The PDK used here is ASAP7 with modified .lib files: the timing, capacitance and power values were changed, while the .lef, .gds and wire RC files are unchanged. All results below are for the modified .lib, and differ from what the original PDK gives.

`config.mk`:
```
export PLATFORM = asap7
export DESIGN_NAME = imem_loader_flat
export DESIGN_NICKNAME = d
export VERILOG_FILES = /design/src/rtl/imem_loader_if.sv /design/src/rtl/imem_loader.sv /design/src/flat_wrapper.sv
export SDC_FILE = /design/constraint.sdc
export NUM_CORES = 1
export LEC_CHECK = 0
export ABC_AREA = 1
export BC_NLDM_LIB_FILES = /design/modified/asap7sc7p5t_AO_RVT_FF_nldm_211120.lib /design/modified/asap7sc7p5t_INVBUF_RVT_FF_nldm_220122.lib /design/modified/asap7sc7p5t_OA_RVT_FF_nldm_211120.lib /design/modified/asap7sc7p5t_SIMPLE_RVT_FF_nldm_211120.lib /design/modified/asap7sc7p5t_SEQ_RVT_FF_nldm_220123.lib
export BUFFER_PORTS_ARGS = -buffer_cell BUFx2_ASAP7_75t_R
export CAP_MARGIN = 10
export CORE_MARGIN = 3
export CORE_UTILIZATION = 60
export CORNER = BC
export DETAILED_ROUTE_END_ITERATION = 8
export PLACE_DENSITY = 0.82
export SETUP_SLACK_MARGIN = 5.0
export SLEW_MARGIN = 20
export SYNTH_ARGS = -nofsm -noshare
export SYNTH_HDL_FRONTEND = slang
export SYNTH_SLANG_ARGS = --single-unit
```
`constraint.sdc`:
```
# times in ps, capacitances in fF
create_clock -name clk -period 470 [get_ports clk]
set_input_delay 23.5 -clock clk [delete_from_list [all_inputs] [get_ports clk]]
set_output_delay 23.5 -clock clk [all_outputs]
set_load 1 [all_outputs]
```
`src/rtl/imem_loader_if.sv`:
```
// Byte-stream handshake between a boot source (master) and the instruction loader (slave).
interface imem_loader_if;
  logic       i_valid;
  logic [7:0] i_byte;
  logic       o_ready;

  modport master (output i_valid, output i_byte, input o_ready);
  modport slave  (input i_valid, input i_byte, output o_ready);
endinterface

```
`src/rtl/imem_loader.sv`:
```
// Boot-time instruction bank writer: assembles little-endian words from a byte stream,
// writes them from address 0 upward and releases the core only after a matching XOR checksum.
module imem_loader #(
  parameter  int REG_WIDTH    = 32,
  parameter  int NUM_INSTR    = 64,
  localparam int INSTR_SELECT = (NUM_INSTR > 1) ? $clog2(NUM_INSTR) : 1,
  localparam int BYTES        = REG_WIDTH / 8
) (
  input  logic                    clk,
  input  logic                    rst,
  input  logic                    i_start,
  imem_loader_if.slave            stream,
  output logic                    o_write_enable,
  output logic [INSTR_SELECT-1:0] o_select,
  output logic [REG_WIDTH-1:0]    o_write_data,
  output logic                    o_core_hold,
  output logic                    o_done,
  output logic                    o_error,
  output logic [1:0]              o_err_code
);

  // state    | meaning
  // S_IDLE   | after reset, waiting for i_start
  // S_HEADER | accepting the word-count byte
  // S_DATA   | accepting payload bytes of the current word
  // S_WRITE  | one-cycle write strobe of the assembled word
  // S_CHECK  | accepting the checksum byte
  // S_DONE   | load good, core released
  // S_ERROR  | load aborted, core held
  typedef enum logic [2:0] {
    S_IDLE, S_HEADER, S_DATA, S_WRITE, S_CHECK, S_DONE, S_ERROR
  } state_e;

  localparam int                BIDX_W    = (BYTES > 1) ? $clog2(BYTES) : 1;
  localparam logic [7:0]        MAX_N     = 8'(NUM_INSTR);
  localparam logic [BIDX_W-1:0] LAST_LANE = BIDX_W'(BYTES - 1);

  state_e                  state_q;
  logic [7:0]              n_q;
  logic [7:0]              acc_q;
  logic [INSTR_SELECT-1:0] word_idx_q;
  logic [BIDX_W-1:0]       byte_idx_q;
  logic [REG_WIDTH-1:0]    word_q;
  logic [REG_WIDTH-1:0]    word_merged;
  logic                    ready_q;
  logic                    we_q;
  logic [INSTR_SELECT-1:0] sel_q;
  logic [REG_WIDTH-1:0]    wdata_q;
  logic                    hold_q;
  logic                    done_q;
  logic                    error_q;
  logic [1:0]              err_q;
  logic                    xfer;

  assign xfer = stream.i_valid && ready_q;

  // The word as it will look once the byte on the bus lands in its lane.
  always_comb begin
    word_merged = word_q;
    word_merged[{byte_idx_q, 3'b000} +: 8] = stream.i_byte;
  end

  always_ff @(posedge clk or negedge rst) begin
    if (!rst) begin
      state_q    <= S_IDLE;
      n_q        <= '0;
      acc_q      <= '0;
      word_idx_q <= '0;
      byte_idx_q <= '0;
      word_q     <= '0;
      ready_q    <= 1'b0;
      we_q       <= 1'b0;
      sel_q      <= '0;
      wdata_q    <= '0;
      hold_q     <= 1'b1;
      done_q     <= 1'b0;
      error_q    <= 1'b0;
      err_q      <= 2'd0;
    end else begin
      we_q <= 1'b0;
      unique case (state_q)
        S_IDLE, S_DONE, S_ERROR: begin
          if (i_start) begin
            state_q <= S_HEADER;
            ready_q <= 1'b1;
            hold_q  <= 1'b1;
            done_q  <= 1'b0;
            error_q <= 1'b0;
            err_q   <= 2'd0;
          end
        end
        S_HEADER: begin
          if (xfer) begin
            if (stream.i_byte == 8'd0 || stream.i_byte > MAX_N) begin
              state_q <= S_ERROR;
              ready_q <= 1'b0;
              error_q <= 1'b1;
              err_q   <= 2'd1;
            end else begin
              state_q    <= S_DATA;
              n_q        <= stream.i_byte;
              word_idx_q <= '0;
              byte_idx_q <= '0;
              acc_q      <= '0;
            end
          end
        end
        S_DATA: begin
          if (xfer) begin
            word_q <= word_merged;
            acc_q  <= acc_q ^ stream.i_byte;
            if (byte_idx_q == LAST_LANE) begin
              state_q    <= S_WRITE;
              byte_idx_q <= '0;
              ready_q    <= 1'b0;
              we_q       <= 1'b1;
              sel_q      <= word_idx_q;
              wdata_q    <= word_merged;
            end else begin
              byte_idx_q <= byte_idx_q + BIDX_W'(1);
            end
          end
        end
        S_WRITE: begin
          ready_q <= 1'b1;
          if (8'(word_idx_q) == n_q - 8'd1) begin
            state_q <= S_CHECK;
          end else begin
            state_q    <= S_DATA;
            word_idx_q <= word_idx_q + INSTR_SELECT'(1);
          end
        end
        S_CHECK: begin
          if (xfer) begin
            ready_q <= 1'b0;
            if (stream.i_byte == acc_q) begin
              state_q <= S_DONE;
              done_q  <= 1'b1;
              hold_q  <= 1'b0;
            end else begin
              state_q <= S_ERROR;
              error_q <= 1'b1;
              err_q   <= 2'd2;
            end
          end
        end
        default: state_q <= S_IDLE;
      endcase
    end
  end

  assign stream.o_ready = ready_q;
  assign o_write_enable = we_q;
  assign o_select       = sel_q;
  assign o_write_data   = wdata_q;
  assign o_core_hold    = hold_q;
  assign o_done         = done_q;
  assign o_error        = error_q;
  assign o_err_code     = err_q;

endmodule

```
`src/flat_wrapper.sv`:
```
// flat-port wrapper written by rule: the top's interface ports become plain ports
module imem_loader_flat 
#(
  parameter  int REG_WIDTH    = 32,
  parameter  int NUM_INSTR    = 64,
  localparam int INSTR_SELECT = (NUM_INSTR > 1) ? $clog2(NUM_INSTR) : 1,
  localparam int BYTES        = REG_WIDTH / 8
)
  (clk, rst, i_start, o_write_enable, o_select, o_write_data, o_core_hold, o_done, o_error, o_err_code, stream_i_valid, stream_i_byte, stream_o_ready);
  imem_loader_if stream_i ();
  input  logic clk;
  input  logic rst;
  input  logic i_start;
  output logic o_write_enable;
  output logic [INSTR_SELECT-1:0] o_select;
  output logic [REG_WIDTH-1:0] o_write_data;
  output logic o_core_hold;
  output logic o_done;
  output logic o_error;
  output logic [1:0] o_err_code;
  input wire logic [$bits(stream_i.i_valid)-1:0] stream_i_valid;
  input wire logic [$bits(stream_i.i_byte)-1:0] stream_i_byte;
  output wire logic [$bits(stream_i.o_ready)-1:0] stream_o_ready;
  assign stream_i.i_valid = stream_i_valid;
  assign stream_i.i_byte = stream_i_byte;
  assign stream_o_ready = stream_i.o_ready;
  imem_loader #(.REG_WIDTH(REG_WIDTH), .NUM_INSTR(NUM_INSTR)) u_core (.clk(clk), .rst(rst), .i_start(i_start), .stream(stream_i), .o_write_enable(o_write_enable), .o_select(o_select), .o_write_data(o_write_data), .o_core_hold(o_core_hold), .o_done(o_done), .o_error(o_error), .o_err_code(o_err_code));
endmodule
```
`asap7_excerpts/config.mk`:
```
# Excerpt of asap7/config.mk
# The design's config.mk overrides what is set with ?=.
export DONT_USE_CELLS          = *x1p*_ASAP7* *xp*_ASAP7*
export DONT_USE_CELLS          += SDF* ICG*
export MIN_ROUTING_LAYER       ?= M2
export MIN_CLK_ROUTING_LAYER   ?= M4
export MAX_ROUTING_LAYER       ?= M7
```
`asap7_excerpts/tech.lef`:
```
# Excerpt of asap7/lef/asap7_tech_1x_201209.lef
LAYER M2
  TYPE ROUTING ;
  DIRECTION HORIZONTAL ;
  WIDTH 0.018 ;
  PITCH 0.045 0.036 ;
END M2
LAYER M3
  TYPE ROUTING ;
  DIRECTION VERTICAL ;
  PITCH 0.036 ;
  WIDTH 0.018 ;
END M3
LAYER M4
  TYPE ROUTING ;
  DIRECTION HORIZONTAL ;
  PITCH 0.048 ;
  WIDTH 0.024 ;
END M4
LAYER M5
  TYPE ROUTING ;
  DIRECTION VERTICAL ;
  PITCH 0.048 ;
  WIDTH 0.024 ;
END M5
LAYER M6
  TYPE ROUTING ;
  DIRECTION HORIZONTAL ;
  PITCH 0.064 ;
  WIDTH 0.032 ;
END M6
LAYER M7
  TYPE ROUTING ;
  DIRECTION VERTICAL ;
  PITCH 0.064 ;
  WIDTH 0.032 ;
  TYPE ROUTING ;
  DIRECTION VERTICAL ;
END M7
# Excerpt of asap7/lef/asap7sc7p5t_28_R_1x_220121a.lef
SITE asap7sc7p5t
  CLASS CORE ;
  SIZE 0.054 BY 0.270 ;
END asap7sc7p5t
```
`asap7_excerpts/setRC.tcl`:
```
# Excerpt of asap7/setRC.tcl
# kohm/um and fF/um, for estimates until the routed wires are extracted.
set_layer_rc -layer M2 -resistance 4.62311E-02 -capacitance 1.84542E-01
set_layer_rc -layer M3 -resistance 3.63251E-02 -capacitance 1.53955E-01
set_layer_rc -layer M4 -resistance 2.03083E-02 -capacitance 1.89434E-01
set_layer_rc -layer M5 -resistance 1.93005E-02 -capacitance 1.71593E-01
set_layer_rc -layer M6 -resistance 1.18619E-02 -capacitance 1.76146E-01
set_layer_rc -layer M7 -resistance 1.25311E-02 -capacitance 1.47030E-01
set_wire_rc -signal -resistance 3.23151E-02 -capacitance 1.73323E-01
set_wire_rc -clock -resistance 5.13971E-02 -capacitance 1.44549E-01
```
`asap7_excerpts/modified/cells.lib`:
```
/* modified .lib (not the original values) */
/* Excerpt of the modified library that the flow read. It holds, for a selection of cell families,
   the type with the most total area after synthesis (run 1). It also covers part of the worst setup
   path after synthesis (run 1). Delay tables are given for some arcs of that path, cut to the rows
   and columns near its slews and loads. The other tables are samples, cut to their first index
   points. All files have the units and conditions of the first. Other cells, attributes and tables
   are omitted. */
/* /design/modified/asap7sc7p5t_AO_RVT_FF_nldm_211120.lib (modified) */
library (asap7sc7p5t_AO_RVT_FF_nldm_211120) {
  delay_model : table_lookup;
  capacitive_load_unit (1,ff);
  leakage_power_unit : "1pW";
  time_unit : "1ps";
  voltage_unit : "1V";
  input_threshold_pct_fall : 50;
  input_threshold_pct_rise : 50;
  nom_voltage : 0.77;
  output_threshold_pct_fall : 50;
  output_threshold_pct_rise : 50;
  slew_lower_threshold_pct_fall : 10;
  slew_lower_threshold_pct_rise : 10;
  slew_upper_threshold_pct_fall : 90;
  slew_upper_threshold_pct_rise : 90;
  lu_table_template (delay_template_7x7_x1) {
    variable_1 : input_net_transition;
    variable_2 : total_output_net_capacitance;
  }
  power_lut_template (power_template_7x7_x1) {
    variable_1 : input_transition_time;
    variable_2 : total_output_net_capacitance;
  }
  cell (AO21x1_ASAP7_75t_R) {
    area : 0.08748;
    leakage_power () {
      value : 137.785;
    }
    pin (Y) {
      direction : output;
      function : "(A1 * A2) + (B)";
      internal_power () {
        related_pin : "B";
        when : "(!A1 * !A2)";
        rise_power (power_template_7x7_x1) {
          index_1 ("5, 10");
          index_2 ("0.72, 1.44");
          values ( \
            "0.163178, 0.170854", \
            "0.155342, 0.161659" \
          );
        }
      }
    }
    pin (A1) {
      direction : input;
      capacitance : 0.923812;
    }
    pin (A2) {
      direction : input;
      capacitance : 0.944918;
    }
    pin (B) {
      direction : input;
      capacitance : 0.94535;
    }
  }
  cell (AOI21x1_ASAP7_75t_R) {
    area : 0.11664;
    pin (Y) {
      direction : output;
      function : "(!A1 * !B) + (!A2 * !B)";
      timing () {
        related_pin : "A2";
        timing_sense : negative_unate;
        timing_type : combinational;
        cell_rise (delay_template_7x7_x1) {
          index_1 ("20, 40");
          index_2 ("2.88, 5.76, 11.52");
          values ( \
            "24.8091, 35.7316, 57.3843", \
            "30.3111, 42.5108, 64.5191" \
          );
        }
      }
    }
    pin (A1) {
      direction : input;
      capacitance : 1.84729;
    }
    pin (A2) {
      direction : input;
      capacitance : 1.62376;
    }
    pin (B) {
      direction : input;
      capacitance : 1.85001;
    }
  }
}
/* /design/modified/asap7sc7p5t_INVBUF_RVT_FF_nldm_220122.lib (modified) */
library (asap7sc7p5t_INVBUF_RVT_FF_nldm_211120) {
  lu_table_template (delay_template_7x7_x1) {
    variable_1 : input_net_transition;
    variable_2 : total_output_net_capacitance;
  }
  cell (BUFx2_ASAP7_75t_R) {
    area : 0.0729;
    leakage_power () {
      value : 172.218;
    }
    pin (Y) {
      direction : output;
      function : "A";
      timing () {
        related_pin : "A";
        timing_sense : positive_unate;
        timing_type : combinational;
        cell_rise (delay_template_7x7_x1) {
          index_1 ("5, 10, 20");
          index_2 ("1.44, 2.88");
          values ( \
            "18.2229, 21.507", \
            "20.4125, 23.6883", \
            "24.2929, 27.5483" \
          );
        }
      }
    }
    pin (A) {
      direction : input;
      capacitance : 0.582812;
    }
  }
  cell (INVx1_ASAP7_75t_R) {
    area : 0.04374;
    leakage_power () {
      value : 45.3365;
    }
    pin (Y) {
      direction : output;
      function : "!A";
    }
    pin (A) {
      direction : input;
      capacitance : 0.717902;
    }
  }
  cell (INVx3_ASAP7_75t_R) {
    area : 0.0729;
    pin (Y) {
      direction : output;
      function : "!A";
      timing () {
        related_pin : "A";
        timing_sense : negative_unate;
        timing_type : combinational;
        cell_fall (delay_template_7x7_x1) {
          index_1 ("20, 40, 80, 160");
          index_2 ("2.88, 5.76");
          values ( \
            "9.63733, 13.5362", \
            "12.1406, 17.3895", \
            "15.182, 22.2103", \
            "18.5273, 27.8226" \
          );
        }
      }
    }
    pin (A) {
      direction : input;
      capacitance : 2.05742;
    }
  }
}
/* /design/modified/asap7sc7p5t_OA_RVT_FF_nldm_211120.lib (modified) */
library (asap7sc7p5t_OA_RVT_FF_nldm_211120) {
  lu_table_template (delay_template_7x7_x1) {
    variable_1 : input_net_transition;
    variable_2 : total_output_net_capacitance;
  }
  cell (OA21x2_ASAP7_75t_R) {
    area : 0.10206;
    leakage_power () {
      value : 239.154;
    }
    pin (Y) {
      direction : output;
      function : "(A1 * B) + (A2 * B)";
      timing () {
        related_pin : "A1";
        timing_sense : positive_unate;
        timing_type : combinational;
        cell_rise (delay_template_7x7_x1) {
          index_1 ("5, 10, 20");
          index_2 ("1.44, 2.88");
          values ( \
            "30.14, 35.0166", \
            "32.9563, 37.834", \
            "38.3559, 43.1834" \
          );
        }
      }
    }
    pin (A1) {
      direction : input;
      capacitance : 0.878067;
    }
    pin (A2) {
      direction : input;
      capacitance : 0.920856;
    }
    pin (B) {
      direction : input;
      capacitance : 0.903576;
    }
  }
}
/* /design/modified/asap7sc7p5t_SIMPLE_RVT_FF_nldm_211120.lib (modified) */
library (asap7sc7p5t_SIMPLE_RVT_FF_nldm_250407) {
  lu_table_template (delay_template_7x7) {
    variable_1 : input_net_transition;
    variable_2 : total_output_net_capacitance;
  }
  power_lut_template (power_template_7x7) {
    variable_1 : input_transition_time;
    variable_2 : total_output_net_capacitance;
  }
  cell (AND3x1_ASAP7_75t_R) {
    area : 0.08748;
    cell_leakage_power : 87.0511;
    leakage_power () {
      value : 87.0511;
    }
    pin (Y) {
      direction : output;
      function : "(A * B * C)";
      timing () {
        related_pin : "A";
        timing_sense : positive_unate;
        timing_type : combinational;
        cell_rise (delay_template_7x7) {
          index_1 ("5, 10");
          index_2 ("0.72, 1.44");
          values ( \
            "30.786, 35.7896", \
            "33.2404, 38.2161" \
          );
        }
      }
    }
    pin (A) {
      direction : input;
      capacitance : 0.744787;
    }
    pin (B) {
      direction : input;
      capacitance : 0.69819;
    }
    pin (C) {
      direction : input;
      capacitance : 0.735775;
    }
  }
  cell (MAJx2_ASAP7_75t_R) {
    area : 0.13122;
    cell_leakage_power : 246.232;
    leakage_power () {
      value : 246.232;
    }
    pin (Y) {
      direction : output;
      function : "(A * B) + (A * C) + (B * C)";
      timing () {
        related_pin : "A";
        timing_sense : positive_unate;
        timing_type : combinational;
        cell_rise (delay_template_7x7) {
          index_1 ("5, 10, 20");
          index_2 ("1.44, 2.88");
          values ( \
            "20.7648, 23.9774", \
            "22.5695, 25.7771", \
            "26.1394, 29.3375" \
          );
        }
      }
    }
    pin (A) {
      direction : input;
      capacitance : 0.792107;
    }
    pin (B) {
      direction : input;
      capacitance : 1.50084;
    }
    pin (C) {
      direction : input;
      capacitance : 1.29247;
    }
  }
  cell (NAND2x1_ASAP7_75t_R) {
    area : 0.08748;
    cell_leakage_power : 103.692;
    leakage_power () {
      value : 103.692;
    }
    pin (Y) {
      direction : output;
      function : "(!A) + (!B)";
    }
    pin (A) {
      direction : input;
      capacitance : 1.32715;
    }
    pin (B) {
      direction : input;
      capacitance : 1.32908;
    }
  }
  cell (NAND2x2_ASAP7_75t_R) {
    area : 0.1458;
    pin (Y) {
      direction : output;
      function : "(!A) + (!B)";
      timing () {
        related_pin : "B";
        timing_sense : negative_unate;
        timing_type : combinational;
        cell_rise (delay_template_7x7) {
          index_1 ("40, 80, 160");
          index_2 ("5.76, 11.52");
          values ( \
            "38.5531, 53.9356", \
            "51.867, 72.0814", \
            "71.2523, 97.9946" \
          );
        }
      }
    }
    pin (A) {
      direction : input;
      capacitance : 2.58188;
    }
    pin (B) {
      direction : input;
      capacitance : 2.73276;
    }
  }
  cell (NOR2x1_ASAP7_75t_R) {
    area : 0.08748;
    cell_leakage_power : 58.2586;
    leakage_power () {
      value : 58.2586;
    }
    pin (Y) {
      direction : output;
      function : "(!A * !B)";
      timing () {
        related_pin : "A";
        timing_sense : negative_unate;
        timing_type : combinational;
        cell_fall (delay_template_7x7) {
          index_1 ("10, 20, 40");
          index_2 ("1.44, 2.88, 5.76");
          values ( \
            "14.1817, 18.962, 28.3212", \
            "18.0129, 23.2998, 32.7163", \
            "23.2774, 30.1483, 41.3552" \
          );
        }
      }
      internal_power () {
        related_pin : "B";
        rise_power (power_template_7x7) {
          index_1 ("5, 10, 20");
          index_2 ("0.72, 1.44, 2.88");
          values ( \
            "0.839199, 0.858593, 0.874191", \
            "0.817636, 0.83372, 0.854915", \
            "0.813826, 0.821987, 0.835504" \
          );
        }
      }
    }
    pin (A) {
      direction : input;
      capacitance : 1.37269;
    }
    pin (B) {
      direction : input;
      capacitance : 1.39128;
    }
  }
  cell (OR2x2_ASAP7_75t_R) {
    area : 0.08748;
    pin (Y) {
      direction : output;
      function : "(A) + (B)";
      timing () {
        related_pin : "A";
        timing_sense : positive_unate;
        timing_type : combinational;
        cell_rise (delay_template_7x7) {
          index_1 ("5, 10, 20");
          index_2 ("1.44, 2.88");
          values ( \
            "16.9976, 19.8004", \
            "18.8548, 21.6504", \
            "22.3552, 25.1507" \
          );
        }
      }
    }
    pin (A) {
      direction : input;
      capacitance : 0.654496;
    }
    pin (B) {
      direction : input;
      capacitance : 0.652128;
    }
  }
  cell (OR4x1_ASAP7_75t_R) {
    area : 0.10206;
    cell_leakage_power : 122.239;
    leakage_power () {
      value : 122.239;
    }
    pin (Y) {
      direction : output;
      function : "(A) + (B) + (C) + (D)";
    }
    pin (A) {
      direction : input;
      capacitance : 0.7489;
    }
    pin (B) {
      direction : input;
      capacitance : 0.699555;
    }
    pin (C) {
      direction : input;
      capacitance : 0.698061;
    }
    pin (D) {
      direction : input;
      capacitance : 0.718705;
    }
  }
  cell (TIEHIx1_ASAP7_75t_R) {
    area : 0.04374;
    cell_leakage_power : 1.40105;
    leakage_power () {
      value : 1.40105;
    }
    pin (H) {
      direction : output;
      function : "1";
    }
  }
  cell (XNOR2x2_ASAP7_75t_R) {
    area : 0.16038;
    cell_leakage_power : 237.722;
    leakage_power () {
      value : 237.722;
    }
    pin (Y) {
      direction : output;
      function : "(A * B) + (!A * !B)";
      timing () {
        related_pin : "A";
        timing_sense : non_unate;
        timing_type : combinational;
        cell_rise (delay_template_7x7) {
          index_1 ("5, 10, 20");
          index_2 ("1.44, 2.88");
          values ( \
            "37.1162, 41.1748", \
            "39.1844, 43.2527", \
            "42.8041, 46.8672" \
          );
        }
      }
    }
    pin (A) {
      direction : input;
      capacitance : 1.58007;
    }
    pin (B) {
      direction : input;
      capacitance : 1.48094;
    }
  }
}
/* /design/modified/asap7sc7p5t_SEQ_RVT_FF_nldm_220123.lib (modified) */
library (asap7sc7p5t_SEQ_RVT_FF_nldm_220123) {
  lu_table_template (delay_template_7x7) {
    variable_1 : input_net_transition;
    variable_2 : total_output_net_capacitance;
  }
  power_lut_template (passive_power_template_7x1) {
    variable_1 : input_transition_time;
  }
  cell (DFFASRHQNx1_ASAP7_75t_R) {
    area : 0.37908;
    leakage_power () {
      value : 282.193;
    }
    pin (QN) {
      direction : output;
      function : "IQN";
      timing () {
        related_pin : "CLK";
        timing_sense : non_unate;
        timing_type : rising_edge;
        cell_fall (delay_template_7x7) {
          index_1 ("5, 10");
          index_2 ("2.88, 5.76, 11.52");
          values ( \
            "54.7052, 65.9762, 84.1531", \
            "56.5046, 67.7721, 85.9483" \
          );
        }
      }
    }
    pin (CLK) {
      direction : input;
      capacitance : 0.543404;
      internal_power () {
        when : "(!D * !RESETN * !SETN * !QN)";
        rise_power (passive_power_template_7x1) {
          index_1 ("5, 10, 20");
          values ( \
            "0.558615, 0.550532, 0.542703" \
          );
        }
      }
    }
    pin (D) {
      direction : input;
      capacitance : 0.673303;
    }
    pin (RESETN) {
      direction : input;
      capacitance : 0.867142;
    }
    pin (SETN) {
      direction : input;
      capacitance : 1.25762;
    }
    ff (IQN,IQNN) {
      clear : "!SETN";
      clocked_on : "CLK";
      next_state : "!D";
      preset : "!RESETN";
    }
  }
}
```
Results with the modified .lib:
**Cells and area after synthesis (run 1), for the excerpt's cell types**

Instances and area:

| cell | number | area (µm²) |
|---|---|---|
| DFFASRHQNx1 | 96 | 36.392 |
| NOR2x1 | 100 | 8.748 |
| AO21x1 | 68 | 5.949 |
| OA21x2 | 36 | 3.674 |
| INVx1 | 83 | 3.630 |
| NAND2x1 | 39 | 3.412 |
| BUFx2 | 28 | 2.041 |
| AOI21x1 | 16 | 1.866 |
| XNOR2x2 | 9 | 1.443 |
| OR4x1 | 13 | 1.327 |
| AND3x1 | 11 | 0.962 |
| NAND2x2 | 6 | 0.875 |
| OR2x2 | 8 | 0.700 |
| INVx3 | 3 | 0.219 |
| MAJx2 | 1 | 0.131 |
| TIEHIx1 | 1 | 0.044 |
| types not in the excerpt (16) | 70 | 8.879 |
| total | 588 | 80.292 |

**Slew, load and delay along the worst setup path after synthesis (run 1)**

OpenSTA, ideal clock, no wires.

- Path kind: flip-flop to flip-flop
- Clock arrival at the launching flip-flop: 0.0 ps

Arc by arc:

| cell | arc | edges | input slew (ps) | fanout | load capacitance (fF) | arc delay (ps) | arrival at the output (ps) |
|---|---|---|---|---|---|---|---|
| DFFASRHQNx1 | CLK to QN | rise to fall | 0.0 | 4 | 6.31 | 65.9 | 65.9 |
| NAND2x2 | B to Y | fall to rise | 50.3 | 4 | 5.88 | 42.3 | 108.2 |
| NOR2x2 | B to Y | rise to fall | 50.2 | 5 | 9.07 | 37.2 | 145.4 |
| INVx4 | A to Y | fall to rise | 47.4 | 2 | 4.63 | 16.8 | 162.2 |
| NOR2x2 | B to Y | rise to fall | 20.5 | 2 | 3.77 | 17.8 | 180.1 |
| INVx3 | A to Y | fall to rise | 31.2 | 1 | 1.82 | 10.8 | 190.9 |
| AOI21x1 | A1 to Y | rise to fall | 12.8 | 1 | 1.39 | 14.5 | 205.4 |
| NOR2x1 | B to Y | fall to rise | 18.9 | 2 | 2.01 | 18.5 | 223.9 |
| NOR2x1 | A to Y | rise to fall | 24.5 | 2 | 3.35 | 26.4 | 250.3 |
| AOI21x1 | A2 to Y | fall to rise | 32.9 | 2 | 3.45 | 30.7 | 281.0 |
| INVx3 | A to Y | rise to fall | 42.2 | 3 | 4.54 | 15.4 | 296.4 |
| NOR2x1 | B to Y | fall to rise | 19.3 | 1 | 0.64 | 12.0 | 308.4 |
| OR2x2 | A to Y | rise to rise | 15.5 | 1 | 0.67 | 19.3 | 327.7 |

- Arrival: 327.7 ps
- Data required time: 452.8 ps
- Setup slack: 125.1 ps

Results with the modified .lib:
==> results.toml, run 1 <==
[die]
fp.dieH_um = 17.6
core_area_um2 = 127
dieArea_um2 = 309
ios = 57
dieWidth_um = 17.6
start_util = 0.631
rows = 41

[critical_path]
criticalPathCategory = "flip-flop to flip-flop"
cp_data_required_time_ps = 527
critical_path_arrival_ps = 475
startpoint_type = "flip-flop"
crit_path_end_kind = "flip-flop"
worstPathMaxFanout = 10

[grt]
grt_pass1_wl_mm = 2.52
m2_usage = 0.141
grt.overflow.total = 0
use_m4 = 0.0243
grt_max_degree = 57
track_usage = 0.0634
grt_pass1_vias = 4909
m3_usage = 0.125
grt_busiest_layer = "M2"

[timing]
finalCriticalPeriod_ps = 418
fin_tns_setup_ps = 0
tightest_slew_ps = 240
clock_skew_ps = 4.92
hold_viol_final = 0
relSlewSlack = 0.249
final.period_utilization = 0.889
fmax_mhz = 2390
setup_viol = 0
rsz0062_at_grt = "false"
finalMaxSlewViolations = 0

[logic_synthesis]
ys.flop_type = "DFFASRHQNx1"
syn_area_um2 = 80.3
yosysWarnings = 1
syn_avg_cell_area_um2 = 0.137
ys_ff_latch = 96
synthDistinctLibCells = 32
async_reset_ff_frac = 1.00
ys_seq_area_frac = 0.453
syn_inst = 588

[worst_hold_path]
hold_class = "primary input to flip-flop"

[clocking]
cts_made_buffers = 9
ctsHtreeMaxLevel = 3
clkTransAtPathRegs_ps = 30
cts_tree = "built"
clock-sinks = 96
cts_root_buf = "BUFx4"
clk_latency_ps = 73
post-cts-setup-buffers = 0
clockBufferDepth = 2

[pwr]
p_leak_nw = 64.4
power_per_cell_area_nw_per_um2 = 28100
ir_worst_vdd_uv = 8130

[routing]
first_pass_iters = 3
drc = 0
m4_length_um = 203
routed_wl_mm = 1.57
wl_m3_um = 767
ant_nets = 0
wl_m2_um = 558
wl_per_cell_um = 1.95
vias = 5263
viasPerCell = 6.51
drt-initial-drc-count = 111

[run_status]
outcome = "completed"

[layout]
layout.nets = 733
drive_above_1_share = 0.242
layout_commonest_cell = "NOR2x1"
layout_common_cells = "NOR2x1 (99), DFFASRHQNx1 (96), TIEHIx1 (96)"
instances_no_fill = 808
fin_area_um2 = 89.9
insertedDiodeCount = 0
num-fill-cells = 666
area_growth_pct = 11.9
utilization = 0.706

[place]
gp_congestion = 0.591
hpwl_mm = 1.16
place_area_um2 = 87.8
io_buffers = 56
placed_cells_incl_taps = 785

[flow_run]
drv_cap = 0
==> final cells by class <==
| type | instances | area [um^2] | area share |
|---|---|---|---|
| repair buffers | 70 | 5.34 | 0.0594 |
| tie cells | 96 | 4.20 | 0.0467 |
| flip-flops and latches | 96 | 36.4 | 0.405 |
| inverters | 95 | 4.46 | 0.0496 |
| clock inverters | 4 | 0.350 | 0.00389 |
| multi-input cells | 353 | 35.6 | 0.396 |
| clock buffers | 12 | 1.18 | 0.0131 |
| well taps | 82 | 2.39 | 0.0266 |
==> kinds of logic (layout without fill, tap and decap cells) <==
| logic type | count (synthesis) | in the layout | share of synthesized area |
|---|---|---|---|
| fa+ha+maj | 1 | 1 | 0.00163 |
| flops | 96 | 96 | 0.453 |
| xor+xnor | 12 | 12 | 0.0240 |
| buf+inv | 138 | 181 | 0.104 |
| compound gates | 138 | 138 | 0.177 |
| simple gates | 202 | 202 | 0.240 |
| other cells | 1 | 96 | 0.000545 |
==> final timing paths <==
check                                         from            endpoint  slack (ps)  cells past startpoint
max in group asynchronous                      rst       u_core.o_done         366                      5
min in group asynchronous                      rst  u_core.o_core_hold          22                      5
worst min-delay path              stream_i_byte[5]       u_core.n_q[5]          10                      4
worst max register to register   u_core.state_q[2]       u_core.n_q[6]          52                      7
worst min register to register  u_core.o_core_hold  u_core.o_core_hold          56                      1
worst max-delay path             u_core.state_q[2]       u_core.n_q[6]          52                      7
==> cells in the mapped netlist (all sizes together) (3+ instances only) <==
master,count,area share
AO22,8,0.013
DFFASRHQN,96,0.45
OR2,9,0.011
NOR2,107,0.12
BUF,43,0.048
AO21,68,0.074
NOR3,8,0.016
AOI22,3,0.0054
NAND2,45,0.053
OR3,6,0.0065
XNOR2,9,0.018
AO31,3,0.0087
INV,95,0.056
AND3,11,0.012
OA21,36,0.046
OAI21,3,0.0044
AOI21,16,0.023
XOR2,3,0.0060
OR4,13,0.017
AND2,3,0.0033
==> worst max-delay path, cell delays in order (launching register included) <==
cell	delay, ps
DFFASRHQNx1	82
INVx4	24
NOR2x2	24
NAND2x2	43
INVx1	23
AND3x1	73
NAND2x2	78
OA21x2	54
==> sequential cells by signal, summed over array words and instances, names as in the netlist, 2 cells and up <==
name,count
u_core.o_write_data,32
u_core.byte_idx_q,2
u_core.o_err_code,2
u_core.n_q,8
u_core.word_q,24
u_core.word_idx_q,6
u_core.acc_q,8
u_core.state_q,3
u_core.o_select,6
==> timing repair <==
item / 4_1_cts / 5_1_grt
resized for setup: 0 / 0
hold buffers: 7 / 0
endpoints found under the hold margin: 40 / 0
==> report_power, final <==
part | internal (W) | leakage [nW] | total (W) | switching, W
registers | 0.000858 | 16.4 | 0.00102 | 0.000165
clock network | 0.000102 | 2.06 | 0.000214 | 0.000111
logic | 0.000693 | 46.0 | 0.00129 | 0.000596
total | 0.00165 | 64.4 | 0.00253 | 0.000873
==> per-stage QoR <==
step	total power [W]	setup slack (ps)	hold slack, ps
detailed placement	0.00233	58.0	48.5
finish	0.00253	52.0	9.91
global route	0.00260	38.5	4.83
floorplan	0.00215	125	-6.68
global placement	0.00231	68.2	48.8
CTS	0.00253	51.7	7.18
==> layer usage <==
| metal | share of wire | up-vias |
|---|---|---|
| M7 | 0 | - |
| M3 | 0.49 | 335 |
| M4 | 0.13 | 42 |
| M6 | 0 | 0 |
| M2 | 0.35 | 2882 |
| M1 | - | 2004 |
| M5 | 0.027 | 0 |
No activity file was read; power rests on OpenSTA's default activity.
==> run 2, diff against run 1 <==
Settings changed: CORE_UTILIZATION 60 to 50, PLACE_DENSITY 0.82 to 0.71.
Results with the modified .lib:
==> run 2 against run 1 <==
Wire length is 1.3% lower. Sequential cell count did not move. Combinational power about the same. Core utilization shrank 13 points. Register-to-register slack worse by 6 ps. Critical endpoint is now u_core.n_q[5]. Clock-buffer cell count shrank 2. Cell area increased by 0.84%. Non-clock buffer count did not move. Via count decreased by 0.78%. Critical path type unchanged. Cell count rose by 1.2%. Sequential power barely moved. Clock power is 5% higher.
==> results.toml, run 2 (synthesis gave the netlist of run 1 again) <==
[critical_path]
crit_top_cell = "NAND2x2"
cp_slowest_cell = "DFFASRHQNx1"
cp_data_required_time_ps = 527
path_cells = "INVx4 -> NOR2x2 -> NAND2x2 -> INVx1 -> AND3x1 -> NAND2x2 -> NOR2x1 -> AOI21x1"
criticalPathCategory = "flip-flop to flip-flop"
cpPeakStageDelay_ps = 83
startpoint_type = "flip-flop"
worstPathMaxFanout = 10
crit_path_end_kind = "flip-flop"
critical_path_arrival_ps = 481

[die]
ios = 57
dieWidth_um = 18.7
rows = 46
start_util = 0.512
core_area_um2 = 157
dieArea_um2 = 349
fp.dieH_um = 18.7

[layout]
layout_commonest_cell = "NOR2x1"
layout_common_cells = "NOR2x1 (99), DFFASRHQNx1 (96), TIEHIx1 (96)"
drive_above_1_share = 0.242
layout.nets = 733
area_growth_pct = 12.9
largest_reg_flops = 32
insertedDiodeCount = 0

[flow_run]
drv_cap = 0

[place]
io_buffers = 56
hpwl_mm = 1.15
gp_congestion = 0.546

[routing]
ant_nets = 0
routed_wl_mm = 1.55
first_pass_iters = 3
wl_per_cell_um = 1.90
drt-initial-drc-count = 104
viasPerCell = 6.38
drc = 0
vias = 5222

[timing]
rsz0062_at_grt = "false"
fin_tns_setup_ps = 0
finalCriticalPeriod_ps = 424
fmax_mhz = 2360
tightest_slew_ps = 233
relSlewSlack = 0.272
finalMaxSlewViolations = 0
clock_skew_ps = 4.88
final.period_utilization = 0.901
setup_viol = 0
hold_viol_final = 0

[clocking]
cts_tree = "built"
clockBufferDepth = 2
ctsHtreeMaxLevel = 3
clkTransAtPathRegs_ps = 33
clk_latency_ps = 74
cts_root_buf = "BUFx4"
clock-sinks = 96
cts_made_buffers = 9

[worst_hold_path]
hold_class = "primary input to flip-flop"

[pwr]
power_w = 0.00253
ir_worst_vdd_uv = 5760
p_leak_nw = 64.9
power_per_cell_area_nw_per_um2 = 27900

[grt]
grt_max_degree = 57
grt_pass1_vias = 4959
grt.overflow.total = 0
grt_pass1_wl_mm = 2.51
track_usage = 0.0552

[run_status]
outcome = "completed"
-- run 2: cell count changes in the layout (fill, tap and decap cells not counted) --
cell	change
BUFx2	-3
INVx6	+3
INVx5	-1
BUFx6f	+2
CKINVDCx5p33	+1
INVx4	-1
BUFx3	-1
-- run 2: what timing repair did --
| action | CTS | global route |
|---|---|---|
| hold endpoints to repair | 50 | 1 |
| hold buffers | 5 | 1 |
| setup buffers | 0 | 0 |
| gates resized for setup | 0 | 0 |
-- run 2: where the power goes --
part	switching [W]	internal [W]	total, W
clock network	0.000123	0.000102	0.000225
registers	0.000165	0.000858	0.00102
logic	0.000592	0.000691	0.00128
total	0.000879	0.00165	0.00253
-- run 2: critical path, delay by kind of cell, from the launching register on --
family | cells | cell delay, ps
AND/OR/NAND/NOR | 5 | 250
flip-flops | 1 | 83
buffers and inverters | 2 | 48
AO/OA/AOI/OAI | 1 | 22
-- run 2: stage by stage --
| stage | hold WS (ps) | worst slack (ps) | cell area (um^2) | cells | util |
|---|---|---|---|---|---|
| 2_1_floorplan | -6.68 | 125 | 84.4 | 683 | - |
| 4_1_cts | 2.86 | 50.3 | 90.6 | 817 | 0.577 |
| 6_report | 6.10 | 46.4 | 90.6 | 818 | 0.578 |
| 5_1_grt | 4.10 | 32.6 | 90.6 | 818 | 0.578 |
| 3_5_place_dp | 55.4 | 55.9 | 88.3 | 796 | 0.563 |
| 3_3_place_gp | 55.0 | 67.5 | 88.3 | 796 | 0.563 |
-- run 2: layout make-up --
class	instances	area [um^2]
Multi-Input combinational cell	353	35.6
Clock buffer	10	1.04
Inverter	95	4.46
Tie cell	96	4.20
Sequential cell	96	36.4
Fill cell	827	66.3
Timing Repair Buffer	70	5.47
Clock inverter	6	0.831
Tap cell	92	2.68
-- run 2: metal layers --
| layer | share of wire | wire length [um] | vias to the layer above | global-route usage |
|---|---|---|---|---|
| M7 | 0 | 0 | - | 0 |
| M6 | 0 | 0 | 0 | 0 |
| M5 | 0.039 | 60 | 0 | 0.0186 |
| M4 | 0.090 | 140 | 48 | 0.0175 |
| M3 | 0.49 | 757 | 260 | 0.109 |
| M2 | 0.38 | 592 | 2910 | 0.124 |
| M1 | - | - | 2004 | - |
-- run 2: final timing paths --
| check | startpoint | to | slack (ps) | cells past startpoint |
|---|---|---|---|---|
| min in group asynchronous | rst | u_core.state_q[0] | 16 | 4 |
| min reg2reg | u_core.o_core_hold | u_core.o_core_hold | 55 | 1 |
| max | u_core.state_q[2] | u_core.n_q[5] | 46 | 8 |
| min | stream_i_byte[6] | u_core.n_q[6] | 6 | 2 |
| max reg2reg | u_core.state_q[2] | u_core.n_q[5] | 46 | 8 |
| max in group asynchronous | rst | u_core.word_q[14] | 335 | 5 |
==> run 3, diff against run 2 <==
Settings changed: CORE_UTILIZATION 50 to 25, PLACE_DENSITY 0.71 to unset.
Results with the modified .lib:
==> run 3 against run 2 <==
Cell area up 0.61%. Combinational power about the same. Die area is 64% higher. First-iteration DRC count is 14% higher. Cell count up 4.3%. Register-to-register slack improved by 3 ps. Fmax increased by 0.61%. Largest cell class unchanged.
==> results.toml, run 3 (synthesis gave the netlist of run 1 again) <==
[run_status]
outcome = "completed"

[timing]
finalCriticalPeriod_ps = 421
finalMaxSlewViolations = 0
final.period_utilization = 0.896
setup_viol = 0
clock_skew_ps = 6.23
fmax_mhz = 2380
hold_viol_final = 0
relSlewSlack = 0.177
tightest_slew_ps = 263
rsz0062_at_grt = "false"
fin_tns_setup_ps = 0

[die]
start_util = 0.256
core_area_um2 = 314
dieArea_um2 = 572
rows = 65
dieWidth_um = 23.9
ios = 57
fp.dieH_um = 23.9

[clocking]
clock-sinks = 96
ctsHtreeMaxLevel = 3
cts_resized = 0
cts_root_buf = "BUFx4"
clk_latency_ps = 75
cts_made_buffers = 9
clockBufferDepth = 2
clkTransAtPathRegs_ps = 34
cts_tree = "built"

[grt]
grt.overflow.total = 0
grt_max_degree = 57
grt_pass1_vias = 4683
track_usage = 0.0363
grt_pass1_wl_mm = 2.62

[place]
gp_congestion = 0.556
place_area_um2 = 89.2
hpwl_mm = 1.25
io_buffers = 56

[critical_path]
crit_path_end_kind = "flip-flop"
startpoint_type = "flip-flop"
crit_top_cell = "NAND2x2"
cpPeakStageDelay_ps = 83
criticalPathCategory = "flip-flop to flip-flop"
worstRegToRegCells = 8
crit_buf_inv = 2
cp_slowest_cell = "DFFASRHQNx1"
worstPathMaxFanout = 10
critical_path_arrival_ps = 479
cp_data_required_time_ps = 528
r2r-end = "u_core.n_q[5]"
path_cells = "INVx4 -> NOR2x2 -> NAND2x2 -> INVx1 -> AND3x1 -> NAND2x2 -> NOR2x1 -> AOI21x1"
reg2reg_from = "u_core.state_q[2]"
reg2reg_setup_slack_ps = 49
cpLargestDelayFamily = "simple AND/OR/NAND/NOR gates"

[layout]
layout_commonest_cell = "NOR2x1"
layout_common_cells = "NOR2x1 (99), DFFASRHQNx1 (96), TIEHIx1 (96)"
area_growth_pct = 13.6
fin_area_um2 = 91.2
insertedDiodeCount = 0
drive_above_1_share = 0.239
largest_reg_flops = 32
layout.nets = 730
multi_input_area_um2 = 35.6
num-fill-cells = 1492
seq_area_um2 = 36.4

[routing]
drc = 0
ant_nets = 0
routed_wl_mm = 1.68
drt-initial-drc-count = 119
vias = 5180
viasPerCell = 6.07
wl_per_cell_um = 1.97
first_pass_iters = 4

[pwr]
p_leak_nw = 64.1
ir_worst_vdd_uv = 3780
power_per_cell_area_nw_per_um2 = 27900

[worst_hold_path]
hold_class = "primary input to flip-flop"
min_to = "u_core.n_q[6]"
min_path_cells = 2
worstHoldStart = "stream_i_byte[6]"

[flow_run]
drv_cap = 0
run 3: how the worst max path moves through the flow:
stage | startpoint | to | slack, ps | cells after the start
2_1_floorplan | u_core.n_q[3] | u_core.word_idx_q[4] | 125 | 12
3_3_place_gp | u_core.state_q[2] | u_core.n_q[5] | 63 | 8
3_5_place_dp | u_core.state_q[2] | u_core.n_q[5] | 56 | 8
4_1_cts | u_core.state_q[2] | u_core.n_q[6] | 50 | 7
5_1_grt | u_core.state_q[2] | u_core.n_q[5] | 33 | 8
6_report | u_core.state_q[2] | u_core.n_q[5] | 49 | 8
run 3: per-stage QoR:
stage                     power [W]  hold WS, ps   util  std cells  setup WS [ps]
after floorplan             0.00215        -6.68      -        683            125
after global placement      0.00233         55.1  0.284        832           62.7
after detailed placement    0.00234         56.8  0.284        832           56.2
after CTS                   0.00256         2.08  0.291        853           50.1
after global routing        0.00263         1.81  0.291        853           32.6
final                       0.00254         5.22  0.291        853           49.0
run 3: power by group:
part | internal, W | switching, W
Clock | 0.000103 | 0.000127
Sequential | 0.000858 | 0.000163
Combinational | 0.000695 | 0.000595
run 3: timing repair:
item                       in CTS  in global routing
hold endpoints to repair       53                  0
setup endpoints to repair       0                  0
hold buffers                    5                  0
setup buffers                   0                  0
run 3: worst register-to-register path: stages, from the launching register on:
cell and delay [ps]:
DFFASRHQNx1 83, INVx4 24, NOR2x2 25, NAND2x2 44, INVx1 24, AND3x1 72, NAND2x2 79, NOR2x1 32
AOI21x1 21
run 3: area by class of cell:
class | instances | share of cell area
Clock buffer | 10 | 0.0114
Tap cell | 130 | 0.0416
Tie cell | 96 | 0.0460
Multi-Input combinational cell | 353 | 0.390
Timing Repair Buffer | 67 | 0.0560
Inverter | 95 | 0.0489
Clock inverter | 6 | 0.00703
Sequential cell | 96 | 0.399
run 3: layer usage:
layer  routed length (um)  global-route usage
M7                      0                   0
M6                      0                   0
M5                     62              0.0139
M4                    154              0.0141
M3                    733              0.0631
M2                    727              0.0874
